===== config.mk =====
export PLATFORM = asap7
export DESIGN_NAME = config_handshake_fsm
export DESIGN_NICKNAME = d
export VERILOG_FILES = /design/src/rtl/config_handshake_fsm_pkg.sv /design/src/rtl/config_handshake_fsm_timeout.sv /design/src/rtl/config_handshake_fsm.sv
export SDC_FILE = /design/constraint.sdc
export NUM_CORES = 1
export LEC_CHECK = 0
export CORE_ASPECT_RATIO = 1.75
export CORE_UTILIZATION = 25
export CORNER = WC
export DETAILED_ROUTE_END_ITERATION = 6
export DONT_BUFFER_PORTS = 1
export MAX_ROUTING_LAYER = M5
export SYNTH_ARGS = -nofsm -noshare
export SYNTH_HDL_FRONTEND = slang
export SYNTH_SLANG_ARGS = --single-unit

===== constraint.sdc =====
# times in ps, capacitances in fF
create_clock -name clk_i -period 661 [get_ports clk_i]
set_clock_uncertainty 20 [all_clocks]
set_input_delay 99.15 -clock clk_i [delete_from_list [all_inputs] [get_ports clk_i]]
set_output_delay 99.15 -clock clk_i [all_outputs]
set_load 0.5 [all_outputs]

===== src/rtl/config_handshake_fsm_pkg.sv =====
// Shared constants and types for the UART link configuration handshake.
package config_handshake_fsm_pkg;

    localparam logic [7:0] SYN_BYTE  = 8'hF1;
    localparam logic [7:0] ACK_BYTE  = 8'hA5;
    localparam logic [7:0] NACK_BYTE = 8'h5A;

    typedef enum logic [2:0] {
        IDLE     = 3'd0,
        TX_SYN   = 3'd1,
        TX_CFG   = 3'd2,
        WAIT_ACK = 3'd3,
        RX_CFG   = 3'd4,
        TX_RESP  = 3'd5,
        FINISH   = 3'd6
    } cfg_hs_state_t;

    typedef struct packed {
        logic [1:0] data_width;
        logic [1:0] parity_mode;
        logic [1:0] stop_bits;
    } uart_cfg_t;

    // Configuration byte on the wire: two reserved zero bits above the fields.
    function automatic logic [7:0] cfg_to_byte(input uart_cfg_t cfg);
        return {2'b00, cfg};
    endfunction

endpackage


===== src/rtl/config_handshake_fsm_timeout.sv =====
// Remote-byte timeout counter: counts while enabled, flags the last cycle of the window.
module config_timeout_counter #(
    parameter int unsigned TIMEOUT_CYCLES = 1_000_000
) (
    input  logic clk_i,
    input  logic rst_n_i,
    input  logic clear_i,
    input  logic enable_i,
    output logic expired_o
);

    localparam int unsigned CNT_W = $clog2(TIMEOUT_CYCLES + 1);
    localparam logic [CNT_W-1:0] CNT_LAST = CNT_W'(TIMEOUT_CYCLES - 1);

    logic [CNT_W-1:0] r_count;

    // Saturates at the last value so expiry stays visible until the FSM reacts.
    always_ff @(posedge clk_i or negedge rst_n_i) begin
        if (!rst_n_i) begin
            r_count <= '0;
        end else if (clear_i) begin
            r_count <= '0;
        end else if (enable_i && (r_count != CNT_LAST)) begin
            r_count <= r_count + CNT_W'(1);
        end
    end

    assign expired_o = enable_i && (r_count == CNT_LAST);

endmodule


===== src/rtl/config_handshake_fsm.sv =====
// Link-level configuration exchange sequencer (initiator and responder roles).
module config_handshake_fsm
    import config_handshake_fsm_pkg::*;
#(
    parameter int unsigned TIMEOUT_CYCLES = 1_000_000,
    parameter int unsigned MAX_RETRY      = 3
) (
    input  logic       clk_i,
    input  logic       rst_n_i,
    input  logic       send_config_req_i,
    input  logic       enable_config_i,
    input  logic       ack_request_i,
    input  logic [1:0] updated_data_width_i,
    input  logic [1:0] updated_parity_mode_i,
    input  logic [1:0] updated_stop_bits_i,
    input  logic       tx_idle_i,
    input  logic       tx_done_i,
    input  logic [7:0] rx_data_i,
    input  logic       rx_valid_i,
    output logic [7:0] tx_data_o,
    output logic       tx_req_o,
    output logic       STR_en_o,
    output logic [1:0] data_width_o,
    output logic [1:0] parity_mode_o,
    output logic [1:0] stop_bits_o,
    output logic       config_done_o,
    output logic       set_std_config_o,
    output logic       config_error_o,
    output logic       busy_o
);

    localparam int unsigned RETRY_W = $clog2(MAX_RETRY + 2);
    localparam logic [RETRY_W-1:0] RETRY_LAST = RETRY_W'(MAX_RETRY);

    cfg_hs_state_t      r_state;
    cfg_hs_state_t      w_next_state;
    logic               r_pending;
    logic [RETRY_W-1:0] r_retry_cnt;
    logic               r_sent;
    logic               r_fail;
    logic [7:0]         r_resp_byte;

    logic               w_timer_en;
    logic               w_expired;
    logic               w_in_tx;
    logic               w_tx_fire;
    logic               w_tx_complete;
    logic               w_rx_syn;
    logic               w_rx_accept;
    logic               w_leave_idle;
    logic [7:0]         w_tx_byte;
    uart_cfg_t          w_local_cfg;

    assign w_local_cfg   = {updated_data_width_i, updated_parity_mode_i, updated_stop_bits_i};
    assign w_timer_en    = (r_state == WAIT_ACK) || (r_state == RX_CFG);
    assign w_in_tx       = (r_state == TX_SYN) || (r_state == TX_CFG) || (r_state == TX_RESP);
    assign w_tx_fire     = w_in_tx && !r_sent && tx_idle_i;
    assign w_tx_complete = w_in_tx && r_sent && tx_done_i;
    assign w_rx_syn      = rx_valid_i && (rx_data_i == SYN_BYTE);
    assign w_rx_accept   = enable_config_i && (rx_data_i[7:6] == 2'b00);
    assign w_leave_idle  = (r_state == IDLE) && (w_next_state != IDLE);

    config_timeout_counter #(
        .TIMEOUT_CYCLES(TIMEOUT_CYCLES)
    ) u_timeout (
        .clk_i    (clk_i),
        .rst_n_i  (rst_n_i),
        .clear_i  (!w_timer_en),
        .enable_i (w_timer_en),
        .expired_o(w_expired)
    );

    always_comb begin
        w_tx_byte = SYN_BYTE;
        case (r_state)
            TX_CFG:  w_tx_byte = cfg_to_byte(w_local_cfg);
            TX_RESP: w_tx_byte = r_resp_byte;
            default: w_tx_byte = SYN_BYTE;
        endcase
    end

    // Next-state decision; a remote SYN in IDLE takes priority over a local request.
    always_comb begin
        w_next_state = r_state;
        case (r_state)
            IDLE: begin
                if (w_rx_syn) begin
                    w_next_state = RX_CFG;
                end else if (r_pending || send_config_req_i) begin
                    w_next_state = TX_SYN;
                end
            end
            TX_SYN: begin
                if (w_tx_complete) w_next_state = TX_CFG;
            end
            TX_CFG: begin
                if (w_tx_complete) w_next_state = ack_request_i ? WAIT_ACK : FINISH;
            end
            WAIT_ACK: begin
                if (rx_valid_i && ((rx_data_i == ACK_BYTE) || (rx_data_i == NACK_BYTE))) begin
                    w_next_state = FINISH;
                end else if (w_expired) begin
                    w_next_state = (r_retry_cnt < RETRY_LAST) ? TX_SYN : FINISH;
                end
            end
            RX_CFG: begin
                if (rx_valid_i) begin
                    w_next_state = TX_RESP;
                end else if (w_expired) begin
                    w_next_state = IDLE;
                end
            end
            TX_RESP: begin
                if (w_tx_complete) w_next_state = FINISH;
            end
            FINISH:  w_next_state = IDLE;
            default: w_next_state = IDLE;
        endcase
    end

    always_ff @(posedge clk_i or negedge rst_n_i) begin
        if (!rst_n_i) begin
            r_state          <= IDLE;
            r_pending        <= 1'b0;
            r_retry_cnt      <= '0;
            r_sent           <= 1'b0;
            r_fail           <= 1'b0;
            r_resp_byte      <= 8'h00;
            tx_data_o        <= 8'h00;
            tx_req_o         <= 1'b0;
            STR_en_o         <= 1'b0;
            data_width_o     <= 2'b00;
            parity_mode_o    <= 2'b00;
            stop_bits_o      <= 2'b00;
            config_done_o    <= 1'b1;
            set_std_config_o <= 1'b0;
            config_error_o   <= 1'b0;
            busy_o           <= 1'b0;
        end else begin
            r_state          <= w_next_state;
            tx_req_o         <= 1'b0;
            STR_en_o         <= 1'b0;
            set_std_config_o <= 1'b0;
            busy_o           <= (w_next_state != IDLE);
            config_done_o    <= (w_next_state == IDLE);

            if ((r_state == IDLE) && (w_next_state == TX_SYN)) begin
                r_pending <= 1'b0;
            end else if (send_config_req_i) begin
                r_pending <= 1'b1;
            end

            if (w_leave_idle) begin
                r_retry_cnt    <= '0;
                r_fail         <= 1'b0;
                config_error_o <= 1'b0;
            end

            // One request per byte; wait for tx_done before moving on.
            if (w_tx_fire) begin
                tx_req_o  <= 1'b1;
                tx_data_o <= w_tx_byte;
                r_sent    <= 1'b1;
            end else if (w_tx_complete) begin
                r_sent    <= 1'b0;
            end

            if (r_state == WAIT_ACK) begin
                if (w_next_state == TX_SYN) begin
                    r_retry_cnt <= r_retry_cnt + RETRY_W'(1);
                end else if (w_next_state == FINISH) begin
                    r_fail <= !(rx_valid_i && (rx_data_i == ACK_BYTE));
                end
            end

            if ((r_state == RX_CFG) && rx_valid_i) begin
                if (w_rx_accept) begin
                    STR_en_o      <= 1'b1;
                    data_width_o  <= rx_data_i[5:4];
                    parity_mode_o <= rx_data_i[3:2];
                    stop_bits_o   <= rx_data_i[1:0];
                    r_resp_byte   <= ACK_BYTE;
                end else begin
                    r_resp_byte   <= NACK_BYTE;
                end
            end

            if (r_state == FINISH) begin
                config_error_o   <= r_fail;
                set_std_config_o <= r_fail;
            end
        end
    end

endmodule

# Word-level counts from Yosys, hierarchy flattened
# Cells that the tools add are included.
dict set report totals {
  elab_cells 95
  input_bits 22
  regBits 57
}
dict set report classes {
  n_lt_le_gt_ge 1
  eq_ne 14
  add_sub_neg 2
  mux 33
  n_reduce_logical 28
}
# operator count
set op_table {}
lappend op_table {{$mux 3} 14}
lappend op_table {{$mux 20} 2}
lappend op_table {{$add 20x1->20 const B} 1}
lappend op_table {{$eq 20x20->1 const B} 1}
lappend op_table {{$ne 20x20->1 const B} 1}
lappend op_table {{$pmux 3 s6} 1}
lappend op_table {{$eq 8x8->1 const B} 2}
lappend op_table {{$pmux 8 s2} 1}
lappend op_table {{$mux 1} 14}
lappend op_table {{$logic_and 1x1->1} 13}
lappend op_table {{$eq 3x3->1 const B} 4}
lappend op_table {{$eq 8x7->1 const B} 1}
lappend op_table {{$mux 8} 1}
lappend op_table {{$eq 3x1->1 const B} 2}
lappend op_table {{$eq 3x2->1 const B} 2}
lappend op_table {{$logic_not 3->1} 2}
lappend op_table {{$reduce_bool 2->1} 3}
lappend op_table {{$logic_or 1x1->1} 5}
lappend op_table {{$add 3x1->3 const B} 1}
lappend op_table {{$lt 3x2->1 const B} 1}
lappend op_table {{$reduce_bool 3->1} 1}
lappend op_table {{$logic_not 1->1} 2}
lappend op_table {{$logic_not 2->1} 1}
lappend op_table {{$ne 2x2->1 const B} 1}
lappend op_table {{$reduce_and 2->1} 1}

# Logic depth before layout (Yosys ltp)
# Gate-level depths: netlist of the first run.
dict set report depth {
  ltp_word 13
  ltp_mapped 10
  ltp_nobuf 8
}

# Hierarchy
# Synthesis of the first run repeated with hierarchy kept, for this count alone.
dict set report hier_totals {
  hier_cells 279
  area_unflattened_um2 40.139
}
# module area_each_um2 seq_area_each_um2 n_inst cells_each
set modules_own_cells {}
lappend modules_own_cells {config_handshake_fsm 23.590 11.751 1 170}
lappend modules_own_cells {config_timeout_counter 16.548 7.582 1 109}

# Least setup slack after synthesis of the first run
# No wires, ideal clock.
dict set report synth_path {
  path_kind {reg2reg}
  startpoint {reg u_timeout.r_count[0]}
  endpoint {reg u_timeout.r_count[19]}
  stages_incl_launch_ff 8
  path_slack_ps 56.6
  arrival_ps 550.5
  required_time_ps 607.1
  cell_sequence {DFFASRHQNx1 > OR4x1 > OR5x1 > OR3x1 > OR5x1 > OR3x1 > XNOR2x1 > AND2x2}
}
dict set report synth_via {
  elab_chain_len 3
  elab_cells_between_ends 6
  classes_between {1 x add/sub; 2 x eq/ne; 2 x mux; 1 x reduce/logical}
}
# item line_no
set synth_lines {}
lappend synth_lines {{start, declared} config_handshake_fsm_timeout.sv:15} ;# logic [CNT_W-1:0] r_count;
lappend synth_lines {{start signal, assigned} config_handshake_fsm_timeout.sv:24} ;# r_count <= r_count + CNT_W'(1);
lappend synth_lines {{$add 20x1->20 or $ne 20x20->1 (tied branches)} {config_handshake_fsm_timeout.sv:24, config_handshake_fsm_timeout.sv:23}}
lappend synth_lines {{$mux 20 or $logic_and 1x1->1 (tied branches)} config_handshake_fsm_timeout.sv:23} ;# end else if (enable_i && (r_count != CNT_LAST)) begin
lappend synth_lines {{$mux 20 or $ne 2x2->1 (tied branches)} --}
# Several ways; a longest one is shown, not always the timed one. The select of a mux whose other input is x is not followed.
# A chain may end at the register's enable or synchronous reset.

# Worst setup path after layout of the first run
dict set report layout_path {
  startpoint {reg u_timeout.r_count[1]}
  endpoint {reg u_timeout.r_count[19]}
}
# The elaborated chain is that of the path after synthesis.

==> impl_metrics.ini, run 1 <==
[status]
status = complete, no violations

[grt]
grt_busiest_layer = M3
grt_use_m3 = 0.110
grt_use_m4 = 0.0121
grt_first_pass_wirelength_mm = 1.24
grt_pass1_vias = 2536
grt_max_degree = 52
gr-usage-m2 = 0.0803
gr-total-overflow = 0
grt_usage = 0.0588

[logic_synthesis]
synth-xor-area-share = 0.0127
synthesis.area_um2 = 39.0
synth_comb_area_leader = simple AND/OR/NAND/NOR gates
ys_seq_elements = 51
synth_ff_type = DFFASRHQNx1
async_flop_share = 1.00
synth_adder_area_share = 0
synth_area_leaders = DFFASRHQNx1, INVx1, AND3x1
synth_top_area_frac = 0.496
synth-compound-area-share = 0.146
synth-warning-count = 1
yosys.area_share.simple = 0.274
synth_cell_type_count = 29
synth-seq-area-share = 0.496
syn_inst = 283
syn_avg_cell_area_um2 = 0.138
yosysTopAreaCell = DFFASRHQNx1

[sta]
setup_viol = 0
period_share = 0.915
max_slew_margin = 0.329
whs_ps = 16.6
fmax_ghz = 1.65
setup_tns_ps = 0
period_needed_ps = 605
rsz0062_at_grt = no
finalMaxSlewViolations = 0
setup_ws_ps = 56.1
tightest_slew_ps = 215
hold_viol_final = 0

[pwr]
p_leak_nw = 395
pwr-share-clk = 0.152
seqPwrFrac = 0.424
internal-power_mw = 0.141
p_per_area_mw_per_mm2 = 5070
combPwrFrac = 0.425
ir_worst_vdd_mv = 1.39
swShare = 0.391
p_switching_mw = 0.0907

[routing]
drtIter0Drc = 32
drt_wl_total_um = 765
drc_errors = 0
ant_nets = 0
drtPass1Iterations = 4
wl_m3_um = 448
wl_per_cell_um = 1.65
m2_length_um = 251
vias_per_cell = 5.57
dr_total_vias = 2592
route.m4.wl_um = 44

[worst_setup_path]
crit_fanout = 5
arrival_ps = 642
end_kind = register
timing.critical_path.required_ps = 699
critPathLaunchType = register
crit_type = register to register

[clock_network]
clkLatencyLatePin_ps = 85
cts_tree = built
clkTransAtPathRegs_ps = 44
root_buffer = BUFx4
postCtsSetupRepairBufs = 0
htree_levels = 2
cts_buffers = 5
clk_path_buf_depth = 2
cts.sinks = 51

[placement]
placedCellCount = 448
io_buffer_count = 0
dp_slack_ps = 60.6
dpl.hpwl_um = 605
gp_congestion = 0.592

[finish]
area_growth_pct = 17.5
final_util = 0.301
fin_cells = 465
fin_nets = 366
drive_gt1_frac = 0.165
insertedDiodeCount = 0

[floorplan]
io_pins = 42
start_util = 0.256
dieArea_um2 = 212
die_x_um = 11.4
rows = 60
die_h_um = 18.5
core_um2 = 152

[job]
drv_cap = 0

[min_path]
hp-class = input pin to register
## sequential cells by signal, summed over array words and instances (netlist names)
register           flops
STR_en_o               1
config_error_o         1
stop_bits_o            2
config_done_o          1
tx_data_o              8
r_sent                 1
busy_o                 1
r_pending              1
u_timeout.r_count     20
r_retry_cnt            3
r_fail                 1
data_width_o           2
parity_mode_o          2
r_resp_byte            2
set_std_config_o       1
tx_req_o               1
r_state                3
## critical path: stages (launching register included)
cell         delay (ps)
DFFASRHQNx1         122
OR4x1                72
OR5x1                92
OR3x1                67
OR5x1                94
OR3x1                61
XNOR2x1              20
AND2x2               31
## per-stage QoR
stage                     area (µm²)  total power [mW]
final                           45.8             0.232
after global routing            45.8             0.242
after CTS                       45.8             0.234
after detailed placement        44.3             0.197
after global placement          44.3             0.196
after floorplan                 41.2             0.186
## routing by layer
layer | up-vias | part of all wire
M7 | - | 0
M6 | 0 | 0
M5 | 0 | 0.027
M4 | 20 | 0.058
M3 | 116 | 0.59
M2 | 1456 | 0.33
M1 | 1000 | -
## worst paths after layout
path,startpoint,to,slack (ps),cells past startpoint
min in group asynchronous,rst_n_i,tx_data_o[5],21,2
min reg2reg,r_resp_byte[6],r_resp_byte[6],72,1
min,rx_data_i[0],stop_bits_o[0],17,2
max,u_timeout.r_count[1],u_timeout.r_count[19],56,7
max reg2reg,u_timeout.r_count[1],u_timeout.r_count[19],56,7
max in group asynchronous,rst_n_i,config_done_o,543,2
## layout by cell type, fill, tap and decap left out, types with 2 or more instances in the layout
| cell type | synthesis | final |
|---|---|---|
| INVx1 | 50 | 50 |
| DFFASRHQNx1 | 51 | 51 |
| AO221x1 | 2 | 2 |
| AO21x1 | 23 | 23 |
| NAND3x1 | 2 | 2 |
| BUFx4 | 0 | 5 |
| AOI211x1 | 2 | 2 |
| NOR2x1 | 18 | 18 |
| OR3x1 | 14 | 14 |
| AND3x1 | 23 | 23 |
| AND4x1 | 4 | 4 |
| BUFx2 | 8 | 12 |
| NAND2x1 | 23 | 23 |
| AOI21x1 | 7 | 7 |
| OAI21x1 | 3 | 3 |
| OA21x2 | 13 | 13 |
| INVx3 | 0 | 2 |
| OR4x1 | 5 | 5 |
| OR2x2 | 11 | 11 |
| TIEHIx1 | 1 | 51 |
| OR5x1 | 3 | 3 |
| AND5x1 | 3 | 3 |
| AND2x2 | 9 | 9 |
## area by class of cell
type	count	area (µm²)
flip-flops and latches	51	19.3
multi-input cells	173	16.9
tie cells	51	2.23
repair buffers	12	0.977
clock buffers	6	0.583
well taps	120	3.50
fillers	714	106
clock inverters	2	0.146
inverters	50	2.19
## Yosys cell counts (7+ instances only)
cell	number
NAND2x1	23
AND2x2	9
AO21x1	23
OR3x1	14
AOI21x1	7
INVx1	50
NOR2x1	18
BUFx2	8
OA21x2	13
DFFASRHQNx1	51
AND3x1	23
OR2x2	11
## kinds of logic (layout without fill, tap and decap cells)
group                  count (synthesis)  in the layout
flip-flops                            51             51
XOR/XNOR                               3              3
AND/OR/NAND/NOR                      116            116
other                                  1             51
AO/OA/AOI/OAI                         54             54
buffers and inverters                 58             70
## power groups by stage
stage	combinational (mW)	sequential, mW	clock (mW)
after CTS	0.0995	0.0984	0.0362
after floorplan	0.0893	0.0972	0
after global placement	0.0960	0.100	0
after detailed placement	0.0966	0.100	0
final	0.0986	0.0983	0.0352
after global routing	0.104	0.0998	0.0379
## what timing repair did
item | 4_1_cts | 5_1_grt
endpoints found under the setup margin | 0 | 0
endpoints found under the hold margin | 58 | 0
hold buffers | 9 | 0
Note: power is estimated with default switching activity, not from simulation.
==> run 2: changes to the inputs <==
clock period = 540 ps   (was 661 ps; I/O delays follow)
==> run 2 against run 1 <==
Effect of this change:
- cell count increased by 5.4%
- global-route usage increased by 0.13 points
- worst hold slack got worse by 13 ps
- die area unchanged
==> impl_metrics.ini, run 2 (synthesis gave the netlist of run 1 again) <==
[floorplan]
dieArea_um2 = 212
start_util = 0.256
die_h_um = 18.5
rows = 60
core_um2 = 152
die_x_um = 11.4
io_pins = 42

[worst_setup_path]
critPathTopFamily = simple AND/OR/NAND/NOR gates
crit_fanout = 3
slowest_delay_ps = 100
crit_chain = OR4x1, OR5x1, OR3x1, OR5x1, OR3x1, XNOR2x1, AND2x2
end_kind = register
cp_num_buf_inv = 0
crit_type = register to register
arrival_ps = 567
critPathLaunchType = register
timing.critical_path.required_ps = 577
critical-path-slowest-cell = DFFASRHQNx1

[finish]
largestRegisters = u_timeout.r_count x20, tx_data_o x8
drive_gt1_frac = 0.222
area_growth_pct = 22.2
insertedDiodeCount = 0
fillerInstances = 718
regMostFlops = u_timeout.r_count
layout_common_cells = DFFASRHQNx1, TIEHIx1, INVx1, BUFx2
fin_nets = 391
fin_area_um2 = 47.6
largest_reg_flops = 20
final_util = 0.313

[routing]
drc_errors = 0
drtIter0Drc = 52
dr_total_vias = 2714
wl_m3_um = 460
ant_nets = 0
route.m4.wl_um = 37
vias_per_cell = 5.54
wl_per_cell_um = 1.60
drtPass1Iterations = 3
drt_wl_total_um = 785
highest_layer = M5
m2_length_um = 262

[grt]
grt_pass1_vias = 2631
grt_first_pass_wirelength_mm = 1.27
grt_usage = 0.0602
grt_max_degree = 52
gr-total-overflow = 0

[pwr]
ir_worst_vdd_mv = 1.91
p_per_area_mw_per_mm2 = 6200
p_leak_nw = 430

[sta]
rsz0062_at_grt = yes
setup_tns_ps = 0
whs_ps = 3.27
period_share = 0.981
setup_viol = 0
period_needed_ps = 530
tightest_slew_ps = 197
fmax_ghz = 1.89
hold_viol_final = 0
max_slew_margin = 0.384
finalMaxSlewViolations = 0

[clock_network]
htree_levels = 2
cts.sinks = 51
cts_tree = built
root_buffer = BUFx4
cts_buffers = 5
clkTransAtPathRegs_ps = 40
clkLatencyLatePin_ps = 86
clk_path_buf_depth = 2

[placement]
dpl_cell_area_um2 = 45.6
gp_congestion = 0.591
io_buffer_count = 0
dpl.hpwl_um = 612

[status]
status = complete, no violations

[min_path]
hp-class = input pin to register

[job]
drv_cap = 0
-- run 2: changes by cell type in the layout (fill, tap and decap cells not counted), sizes merged --
| cell | previous run | this run |
|---|---|---|
| BUF | 18 | 43 |
-- run 2: worst register-to-register path: cells and delay by family (launching register included) --
family / cells / stage delay [ps]
xor gates and xnor gates: 1 / 20
DFF: 1 / 100
and+or+nand+nor: 6 / 363
-- run 2: cell type report --
type / count / area (µm²) / area share
clock buffer: 6 / 0.583 / 0.0122
clock inverter: 2 / 0.146 / 0.00306
inverter: 50 / 2.19 / 0.0459
multi-input combinational: 173 / 16.9 / 0.354
sequential: 51 / 19.3 / 0.406
tap: 120 / 3.50 / 0.0734
tie: 51 / 2.23 / 0.0468
timing repair buffer: 37 / 2.81 / 0.0591
-- run 2: per-stage QoR --
step	worst slack, ps	power [mW]	instances
global placement	20.2	0.245	465
detailed placement	14.2	0.246	465
floorplan	-55.8	0.228	333
global route	-0.0678	0.308	490
CTS	8.50	0.297	489
finish	10.1	0.295	490
-- run 2: metal layers --
layer / up-vias / track usage
M7: - / -
M6: 0 / -
M5: 0 / 0.0149
M4: 24 / 0.0117
M3: 112 / 0.113
M2: 1527 / 0.0821
M1: 1051 / -
-- run 2: power by group --
group | switching (mW) | internal, mW | total [mW]
sequential | 0.0168 | 0.102 | 0.119
clock | 0.0279 | 0.0158 | 0.0437
combinational | 0.0696 | 0.0625 | 0.132
-- run 2: path summary, 6_finish.rpt --
kind | startpoint | endpoint | slack [ps] | depth (start not counted)
worst max-delay path | u_timeout.r_count[2] | u_timeout.r_count[19] | 10 | 7
worst min-delay path | send_config_req_i | r_pending | 3 | 3
worst max register to register | u_timeout.r_count[2] | u_timeout.r_count[19] | 10 | 7
worst min register to register | r_resp_byte[6] | r_resp_byte[6] | 72 | 1
max in group asynchronous | rst_n_i | config_done_o | 438 | 2
min in group asynchronous | rst_n_i | set_std_config_o | 4 | 2
-- run 2: repair_timing --
item	CTS	global route
hold endpoints to repair	58	0
hold buffers	16	0
endpoints found under the setup margin	0	1
setup buffers	0	1
==> run 3: changes to the inputs <==
ABC_AREA = 1   (was unset)
==> run 3 against run 2 <==
Effect of this change:
- first-iteration DRC count is 58% lower
- sequential cell count stayed put
- utilization is 0.79 points lower
- worst setup slack better by 19 ps
- via count is 6.7% higher
- cell count is 13% higher
- register-to-register slack better by 19 ps
- largest cell class is now multi-input combinational cells
==> impl_metrics.ini, run 3 <==
[status]
status = complete, no violations

[worst_setup_path]
end_kind = register
timing.critical_path.required_ps = 576
r2r-start = u_timeout.r_count[2]
crit_type = register to register
crit_fanout = 5
reg2regPathDepth = 12
reg2reg_to = u_timeout.r_count[15]
crit_start = u_timeout.r_count[2]
arrival_ps = 547
r2r_slack_ps = 29
critPathLaunchType = register
cp-endpoint = u_timeout.r_count[15]

[pwr]
ir_worst_vdd_mv = 2.12
p_leak_nw = 496
p_per_area_mw_per_mm2 = 5370

[floorplan]
rows = 65
dieArea_um2 = 237
die_x_um = 12.1
die_h_um = 19.6
start_util = 0.252
core_um2 = 176
io_pins = 42

[sta]
setup_viol = 0
hold_viol_final = 0
fmax_ghz = 1.96
setup_tns_ps = 0
finalMaxSlewViolations = 0
period_needed_ps = 511
tightest_slew_ps = 106
max_slew_margin = 0.670
period_share = 0.946
rsz0062_at_grt = no

[logic_synthesis]
yosysMostFrequentCell = INVx1
synth-xor-area-share = 0.00721
synth_adder_area_share = 0
synth_area_leaders = DFFASRHQNx1, NOR2x1, NAND2x1
synth_top_area_frac = 0.434
synth-seq-area-share = 0.434
async_flop_share = 1.00
ys_seq_elements = 51
synthesis.area_um2 = 44.5
synth-compound-area-share = 0.151
syn_avg_cell_area_um2 = 0.133
synth_ff_type = DFFASRHQNx1
synth_comb_area_leader = simple AND/OR/NAND/NOR gates
yosysTopAreaCell = DFFASRHQNx1
synth-warning-count = 1
synth_cell_type_count = 33
syn_inst = 334
synth_common_cells = INVx1, DFFASRHQNx1, NOR2x1
yosys.area_share.simple = 0.331

[grt]
grt_first_pass_wirelength_mm = 1.36
grt_max_degree = 52
gr-total-overflow = 0
grt_pass1_vias = 2854
grt_usage = 0.0574

[finish]
largestRegisters = u_timeout.r_count x20, tx_data_o x8
layout_common_cells = INVx1, DFFASRHQNx1, TIEHIx1, BUFx2, NOR2x1
multi_input_area_um2 = 21.8
seq_area_um2 = 19.3
largest_reg_flops = 20
regMostFlops = u_timeout.r_count
fillerInstances = 825
fin_nets = 449
fin_area_um2 = 53.8
drive_gt1_frac = 0.237
insertedDiodeCount = 0
final_common_cell = INVx1
area_growth_pct = 20.9

[clock_network]
cts_buffers = 5
cts_tree = built
root_buffer = BUFx4
clkTransAtPathRegs_ps = 39
cts.sinks = 51
htree_levels = 2
clkLatencyLatePin_ps = 83
clk_path_buf_depth = 2

[routing]
wl_per_cell_um = 1.51
drt_wl_total_um = 839
vias_per_cell = 5.21
dr_total_vias = 2897
ant_nets = 0
drc_errors = 0
drtPass1Iterations = 2
m2_length_um = 280
route.m4.wl_um = 51
drtIter0Drc = 22
wl_m3_um = 493

[placement]
dpl_cell_area_um2 = 51.6
gp_congestion = 0.582
io_buffer_count = 0
dpl.hpwl_um = 668

[min_path]
hp-class = input pin to register

[job]
drv_cap = 0
## run 3: cell types whose count changed after synthesis, sizes merged, moves of 4 or more
| cell | before | now |
|---|---|---|
| AND2 | 9 | 18 |
| AND3 | 23 | 19 |
| INV | 50 | 65 |
| NAND2 | 23 | 43 |
| NOR2 | 18 | 44 |
| OAI21 | 3 | 14 |
| OR2 | 11 | 2 |
| OR3 | 14 | 7 |
## run 3: worst min-delay path by stage
stage	startpoint	end	cells after the start
after global placement	rst_n_i	config_done_o	0
after floorplan	rst_n_i	config_done_o	0
after global routing	updated_stop_bits_i[0]	tx_data_o[0]	2
final	updated_stop_bits_i[0]	tx_data_o[0]	2
after CTS	updated_data_width_i[0]	tx_data_o[4]	2
after detailed placement	rst_n_i	config_done_o	0
## run 3: logic make-up (layout without fill, tap and decap cells)
| group | Yosys count | count (layout) |
|---|---|---|
| other cells | 1 | 51 |
| flops | 51 | 51 |
| buf+inv | 70 | 112 |
| compound gates | 62 | 62 |
| xor+xnor | 2 | 2 |
| simple gates | 148 | 148 |
## run 3: critical path: stages (launching register included)
cell         delay, ps
DFFASRHQNx1        100
INVx1               38
NAND3x2             43
NOR2x1              29
AND2x2              36
INVx2               13
NOR2x1              23
NAND2x2             30
NOR2x2              33
NAND2x2             25
NOR2x1              34
AND2x2              42
NOR2x1              16
## run 3: power breakdown
part	total, mW	internal (mW)	switching, mW
registers	0.107	0.0965	0.00994
clock network	0.0393	0.0146	0.0247
logic	0.143	0.0564	0.0861
## run 3: per-layer routing
metal  track usage  vias to the layer above  share of wire
M4          0.0132                       14          0.061
M7               -                        -              0
M2          0.0795                     1609           0.33
M3           0.107                       93           0.59
M5          0.0105                        0          0.015
M1               -                     1181              -
M6               -                        0              0
## run 3: layout make-up
class | instances | share of cell area
multi-input cells | 212 | 0.406
well taps | 130 | 0.0705
repair buffers | 41 | 0.0577
tie cells | 51 | 0.0415
flip-flops and latches | 51 | 0.359
clock buffers | 6 | 0.0108
inverters | 65 | 0.0542
## run 3: per-stage QoR
stage	setup slack (ps)	utilization	hold slack (ps)	cells	power, mW
floorplan	10.6	-	18.2	384	0.225
global placement	17.1	0.293	31.0	531	0.243
detailed placement	8.78	0.293	32.3	531	0.245
CTS	4.05	0.302	8.37	549	0.287
global route	4.47	0.305	4.65	556	0.302
finish	29.3	0.305	10.4	556	0.289
## run 3: repair_timing
item | in CTS | in global routing
hold buffers | 12 | 0
endpoints found under the hold margin | 61 | 0
endpoints found under the setup margin | 0 | 3
setup buffers | 0 | 7
